### src/rtl/hilo_ctrl.sv
// ============================================================================
// hilo_ctrl
// ----------------------------------------------------------------------------
// Sequencer and HI/LO register pair that sits downstream of the restoring
// divider. It accepts DIV / DIVU / MTHI / MTLO requests from the main control
// unit and feeds the divider unsigned operand magnitudes. When the divider
// finishes, it captures the raw remainder and quotient, applies MIPS sign
// correction, and holds the architectural HI/LO values. It also generates the
// stall (busy) and divide-by-zero indications for the control unit.
//
// Ports:
//   clk          clock; all state updates on the rising edge
//   reset        synchronous active-high reset
//   op_start     single-cycle request, sampled only while idle
//   op_sel       00 DIV (signed), 01 DIVU, 10 MTHI, 11 MTLO
//   rs_data      dividend, or the data written by MTHI/MTLO
//   rt_data      divisor
//   div_control  divider enable; high only while the divide is running
//   div_a        registered dividend magnitude to the divider
//   div_b        registered divisor magnitude to the divider
//   div_hi       raw remainder from the divider
//   div_lo       raw quotient from the divider
//   busy         high whenever an operation is in flight
//   done         one-cycle pulse after a HI/LO update or divide-by-zero abort
//   div_zero     one-cycle pulse, coincident with done, on divide by zero
//   hi, lo       architectural HI and LO
// ============================================================================
module hilo_ctrl #(
    parameter int DIV_CYCLES = 33
) (
    input  logic        clk,
    input  logic        reset,
    input  logic        op_start,
    input  logic [1:0]  op_sel,
    input  logic [31:0] rs_data,
    input  logic [31:0] rt_data,
    output logic        div_control,
    output logic [31:0] div_a,
    output logic [31:0] div_b,
    input  logic [31:0] div_hi,
    input  logic [31:0] div_lo,
    output logic        busy,
    output logic        done,
    output logic        div_zero,
    output logic [31:0] hi,
    output logic [31:0] lo
);

    localparam int CW = $clog2(DIV_CYCLES + 1);
    localparam logic [CW-1:0] COUNT_LAST = CW'(DIV_CYCLES - 1);
    localparam logic [CW-1:0] COUNT_ONE  = CW'(1);

    localparam logic [1:0] OP_DIV  = 2'b00;
    localparam logic [1:0] OP_MTHI = 2'b10;
    localparam logic [1:0] OP_MTLO = 2'b11;

    typedef enum logic [1:0] {
        ST_IDLE = 2'd0,
        ST_RUN  = 2'd1,
        ST_FIX  = 2'd2
    } state_t;

    state_t        state_reg, state_next;
    logic [CW-1:0] count_reg, count_next;
    logic [31:0]   hi_reg, hi_next;
    logic [31:0]   lo_reg, lo_next;
    logic [31:0]   div_a_reg, div_a_next;
    logic [31:0]   div_b_reg, div_b_next;
    logic          qneg_reg, qneg_next;
    logic          rneg_reg, rneg_next;
    logic          done_reg, done_next;
    logic          div_zero_reg, div_zero_next;
    logic          is_signed;

    always_ff @(posedge clk) begin
        if (reset) begin
            state_reg    <= ST_IDLE;
            count_reg    <= '0;
            hi_reg       <= '0;
            lo_reg       <= '0;
            div_a_reg    <= '0;
            div_b_reg    <= '0;
            qneg_reg     <= 1'b0;
            rneg_reg     <= 1'b0;
            done_reg     <= 1'b0;
            div_zero_reg <= 1'b0;
        end else begin
            state_reg    <= state_next;
            count_reg    <= count_next;
            hi_reg       <= hi_next;
            lo_reg       <= lo_next;
            div_a_reg    <= div_a_next;
            div_b_reg    <= div_b_next;
            qneg_reg     <= qneg_next;
            rneg_reg     <= rneg_next;
            done_reg     <= done_next;
            div_zero_reg <= div_zero_next;
        end
    end

    always_comb begin
        state_next    = state_reg;
        count_next    = count_reg;
        hi_next       = hi_reg;
        lo_next       = lo_reg;
        div_a_next    = div_a_reg;
        div_b_next    = div_b_reg;
        qneg_next     = qneg_reg;
        rneg_next     = rneg_reg;
        done_next     = 1'b0;
        div_zero_next = 1'b0;
        is_signed     = (op_sel == OP_DIV);

        case (state_reg)
            ST_IDLE: begin
                if (op_start) begin
                    if (op_sel == OP_MTHI) begin
                        hi_next   = rs_data;
                        done_next = 1'b1;
                    end else if (op_sel == OP_MTLO) begin
                        lo_next   = rs_data;
                        done_next = 1'b1;
                    end else if (rt_data == 32'd0) begin
                        // Abort without ever enabling the divider.
                        done_next     = 1'b1;
                        div_zero_next = 1'b1;
                    end else begin
                        // Two's-complement negate; 0x80000000 maps to itself,
                        // which is the correct unsigned magnitude.
                        div_a_next = (is_signed && rs_data[31]) ? (~rs_data + 32'd1) : rs_data;
                        div_b_next = (is_signed && rt_data[31]) ? (~rt_data + 32'd1) : rt_data;
                        qneg_next  = is_signed && (rs_data[31] ^ rt_data[31]);
                        // Remainder takes the sign of the dividend.
                        rneg_next  = is_signed && rs_data[31];
                        count_next = '0;
                        state_next = ST_RUN;
                    end
                end
            end
            ST_RUN: begin
                count_next = count_reg + COUNT_ONE;
                if (count_reg == COUNT_LAST) begin
                    state_next = ST_FIX;
                end
            end
            ST_FIX: begin
                // Divider is disabled here but still holds its raw results.
                lo_next    = qneg_reg ? (~div_lo + 32'd1) : div_lo;
                hi_next    = rneg_reg ? (~div_hi + 32'd1) : div_hi;
                done_next  = 1'b1;
                state_next = ST_IDLE;
            end
            default: begin
                state_next = ST_IDLE;
            end
        endcase
    end

    assign div_control = (state_reg == ST_RUN);
    assign busy        = (state_reg != ST_IDLE);
    assign div_a       = div_a_reg;
    assign div_b       = div_b_reg;
    assign done        = done_reg;
    assign div_zero    = div_zero_reg;
    assign hi          = hi_reg;
    assign lo          = lo_reg;

endmodule

### config.mk
export PLATFORM = asap7
export DESIGN_NAME = hilo_ctrl
export DESIGN_NICKNAME = d
export VERILOG_FILES = /design/src/rtl/hilo_ctrl.sv
export SDC_FILE = /design/constraint.sdc
export NUM_CORES = 1
export LEC_CHECK = 0
export BUFFER_PORTS_ARGS = -buffer_cell BUFx4_ASAP7_75t_R
export CORE_MARGIN = 1
export CORE_UTILIZATION = 35
export CORNER = BC
export CTS_CLUSTER_DIAMETER = 8
export CTS_CLUSTER_SIZE = 24
export DETAILED_ROUTE_END_ITERATION = 10
export PLACE_DENSITY = 0.53
export REMOVE_ABC_BUFFERS = 1
export SYNTH_ARGS = -nofsm -noshare
export SYNTH_HDL_FRONTEND = slang
export SYNTH_SLANG_ARGS = --single-unit
### constraint.sdc
# times in ps, capacitances in fF
create_clock -name clk -period 430 [get_ports clk]
set_clock_uncertainty 20 [all_clocks]
set_input_delay 64.5 -clock clk [delete_from_list [all_inputs] [get_ports clk]]
set_output_delay 64.5 -clock clk [all_outputs]
set_load 10 [all_outputs]
Word-level counts from Yosys, hierarchy flattened
Cells that the tools add are included.
Widths: inputs -> output; s select.
Cells by class
  add/subtract/negate cells: 5
  equal/unequal tests: 12
  bitwise operators: 10
  reductions and logical operators: 15
  mux-type cells: 27
Operator list (count)
  $mux 32: 9
  $add 32x1->32 const B: 4
  $not 32->32: 4
  $pmux 32 s2: 2
  $logic_not 32->1: 1
  $mux 6: 4
  $reduce_and 5->1: 3
  $ne 2x2->1 const B: 6
  $pmux 6 s2: 1
  $mux 2: 5
  $add 6x1->6 const B: 1
  $eq 2x2->1 const B: 3
  $eq 6x6->1 const B: 1
  $reduce_bool 2->1: 3
  $not 1->1: 5
  $reduce_or 5->1: 1
  $logic_not 2->1: 2
  $mux 1: 4
  $pmux 2 s2: 1
  $reduce_and 4->1: 1
  $logic_and 1x1->1: 3
  $reduce_and 3->1: 1
  $eq 2x1->1 const B: 1
  $ne 2x1->1 const B: 1
  other kinds (2): 2
Storage, ports and cells
  input port bits: 133
  flip-flop bits (word level): 140
  output and inout port bits: 132

Longest topological paths before layout
  word-level depth: 6
  gate-level depth with buffers: 8

Least setup slack after synthesis
No wires, ideal clock.
  kind: input -> register
  start point: input rt_data[16]
  end point: register div_b_reg[16], in the netlist div_b[16]
  data required time: 394.8 ps
  data arrival time: 253.2 ps
  library setup time: 15.2 ps
  setup slack: 141.7 ps
  cell stages on the path: 8
  cells stage by stage: OR4x2 -> OR4x1 -> BUFx6f -> OR3x2 -> NAND2x2 -> BUFx3 -> BUFx3 -> OA211x2
On the way
  longest elaborated chain between the ends: 3
  elaborated cells between the ends (all ways): 6
  those cells by class: add/sub (1); mux (1); bitwise (2); reduce/logical (2)
Ends and longest elaborated chain
  start: declaration: line 36  | input logic [31:0] rt_data,
  $not 32->32 / $logic_not 32->1 (equally long branches): line 131, 123
  $add 32x1->32 / $not 1->1 (equally long branches)
  $mux 32 / $reduce_and 5->1 (equally long branches)
  end signal: assignment: line 93  | div_b_reg <= div_b_next;
  end: declaration: line 68  | logic [31:0] div_b_reg, div_b_next;
Parallel ways exist; a longest one is shown, timed or not.
A chain may end at the register's enable or synchronous reset.

Final worst setup path
  start point: register state_reg[0]
  end point: output div_control
On the way
  longest elaborated chain between the ends: 1
Ends and longest elaborated chain
  start: declaration: line 63  | state_t state_reg, state_next;
  start signal: assignment: line 88  | state_reg <= state_next;
  $eq 2x1->1: line 159  | assign div_control = (state_reg == ST_RUN);
  end: declaration: line 37  | output logic div_control,
Every way passes these cells.

==> key figures <==
Clocking
  • Htree depth: 4
  • Post-CTS Setup Bufs: 0
  • Clock slew at reported path FFs: 13 ps
  • Worst skew pair latency: 64 ps
  • Clk root buf: BUFx4
  • Cts hold-fix bufs: 1
  • Cts repair resizes: 0
  • CTS sink count: 140
  • Bufs on Longest Clock Path: 2
  • Num CTS Buffers: 17
  • CTS tree: built

Power
  • Power per Cell Area: 9190 nW/um^2
  • LEAKAGE: 119 nW
  • Clock power frac: 39.9%
  • Logic gate share of total power: 26.6%
  • P_sw: 0.449 mW
  • Sequential share of power: 33.4%
  • Design Power: 1.59 mW
  • Power Internal: 1.15 mW
  • Max IR drop VDD: 3140 uV
  • Sw Ratio: 28.1%

Detailed routing
  • Initial DRC count: 283
  • Via-to-Cell Ratio: 8.01
  • Antenna-violating nets left: 0
  • Post-route DRC: 0
  • Drt pass-1 iters: 4
  • Wire length per cell: 2.88 um
  • Total number of vias: 12.0k
  • Final wirelength: 4310 um

Timing
  • Slew headroom: 35.9%
  • Final Cycle Share: 80.5%
  • Fin crit period: 346 ps
  • Max-slew violations: 0
  • Final setup margin: 83.8 ps
  • F_max: 2.89 GHz
  • Final setup vio count: 0
  • Setup_tns: 0 ps
  • Least-Margin Pin Slew: 205 ps
  • RSZ-0062 raised after global routing: false
  • Fin. Hold Viols: 0

Hold path
  • Hold path depth: 3
  • Hold Path Class: input pin to register

Synthesis
  • Top cells by count, synth: INVx1, DFFHQNx1, XOR2x2, BUFx2, OA211x2
  • Top FF cell, synth: DFFHQNx1
  • Syn Area/Cell: 0.125 sq um
  • Largest cells by area after synthesis: DFFHQNx1, XOR2x2, OA211x2
  • Cells after Synth: 1,127
  • Async set-reset flop share out of synthesis: 0%
  • Yosys top cell by area: DFFHQNx1
  • FF+latch count, synth: 140
  • Most common cell in the netlist: INVx1
  • Synth Cell Area: 141 sq um
  • Yosys synthesis warning count: 1
  • Register area share after synthesis: 28.9%
  • Yosys cell types: 35
  • Yosys top cell area share: 28.9%

Global routing
  • Largest net degree at the start of global routing: 133
  • GRT overflow: 0
  • Gr usage total: 10.5%
  • First-pass GRT wire length: 6320 um
  • Vias in the first global route: 10.8k

Floorplanning
  • Row count: 74
  • Die area: 487 sq um
  • Die X: 22.1 um
  • Core area: 400 sq um
  • Initial Util: 35.2%
  • Die H: 22.1 um
  • I/O pin count: 265

Setup path
  • Worst Path Max Fanout: 16
  • Worst path slowest cell: BUFx4
  • Crit-path cells: BUFx3 > INVx1 > NAND2x1 > INVx1 > BUFx4
  • Setup crit start kind: register
  • CP endpoint kind: output port
  • Buf/Inv on CP: 4
  • Critical path data required time: 346 ps
  • Data arrival, critical path: 262 ps
  • Critical path depth: 5
  • Critical path's largest stage delay: 37 ps
  • Critical path class: register to output port
  • Reg2reg path depth: 4
  • Delay-heaviest family, CP: buffers and inverters
  • Most frequent CP cell: INVx1

Placed design
  • Dpl hpwl: 3200 um
  • IO Port Bufs: 264
  • Dpl ws: 51.0 ps
  • Routability congestion estimate: 0.562

Run
  • Maxcap violations: 0

Outcome
  • Status: complete, no violations

Final layout
  • P&R area growth vs syn: 23.0%
  • Filler cells: 2,075
  • Area of the multi-input gates: 87.0 sq um
  • N_diodes: 0
  • NumNets Final: 1,470
  • Reg area: 40.8 sq um
  • Layout cell share with drive strength beyond 1: 48.6%
final timing paths:
kind | from | to | slack (ps)
setup / recovery | state_reg[0] | div_control | 84
hold / removal | div_hi[31] | hi[31] | 6
setup reg to reg | state_reg[1] | div_a[29] | 140
hold reg to reg | div_b[29] | div_b[29] | 21
power groups by stage:
| stage | combinational [mW] | sequential, mW | clock, mW |
|---|---|---|---|
| 2_1_floorplan | 0.282 | 0.549 | 0 |
| 3_3_place_gp | 0.425 | 0.548 | 0 |
| 3_5_place_dp | 0.425 | 0.548 | 0 |
| 4_1_cts | 0.426 | 0.534 | 0.644 |
| 5_1_grt | 0.440 | 0.534 | 0.658 |
| 6_report | 0.425 | 0.533 | 0.637 |
layer usage:
layer | wire (um) | global-route usage (%)
M3 | 1930 | 19.4
M2 | 1710 | 24.6
M4 | 504 | 4.78
M6 | 0 | 0
M5 | 170 | 3.08
M7 | 0 | 0
final cells by class:
type                       instances  area share, %
inverter                         156           3.94
sequential                       140           23.5
multi-input combinational        747           50.1
clock inverter                     3          0.143
tap                              148           2.49
timing repair buffer             275           16.1
clock buffer                      29           3.66
kinds of logic (layout without fill, tap and decap cells):
logic type / count (synthesis) / count (layout) / share of synthesized area (%)
compound gates: 362 / 362 / 30.9
xor+xnor: 106 / 106 / 12.1
flops: 140 / 140 / 28.9
simple gates: 279 / 279 / 18.7
buf+inv: 240 / 463 / 9.37
cells in the final DEF, fill, tap and decap left out, drive strengths merged:
master	synthesis	layout
XNOR2	26	26
OR3	58	58
AND3	23	23
AND2	26	26
INV	156	159
OA211	78	78
AO21	57	57
AOI211	5	5
OA221	1	1
NAND2	29	29
DFFHQN	140	140
OA21	66	66
OAI21	12	12
OR5	22	22
AO22	37	37
OA22	1	1
OR4	63	63
AO221	3	3
OA31	20	20
XOR2	80	80
AND4	6	6
AOI21	12	12
AO31	2	2
NOR3	1	1
AO32	56	56
OR2	33	33
NAND3	2	2
NOR2	16	16
BUF	84	304
AO222	12	12
tightest hold or removal path, delay by kind of cell:
family | cells | cell delay, ps
AO/OA/AOI/OAI | 2 | 23
buffers and inverters | 1 | 15
through the flow:
stage | instance area [sq um] | instances | utilization (%) | hold slack [ps]
finish | 174 | 1498 | 43.4 | 6.44
global route | 174 | 1498 | 43.4 | 1.52
floorplan | 135 | 1043 | - | 18.9
global placement | 167 | 1465 | 41.7 | 20.2
CTS | 174 | 1498 | 43.4 | 2.49
detailed placement | 167 | 1465 | 41.7 | 20.6
(Power assumes the default switching activity.)
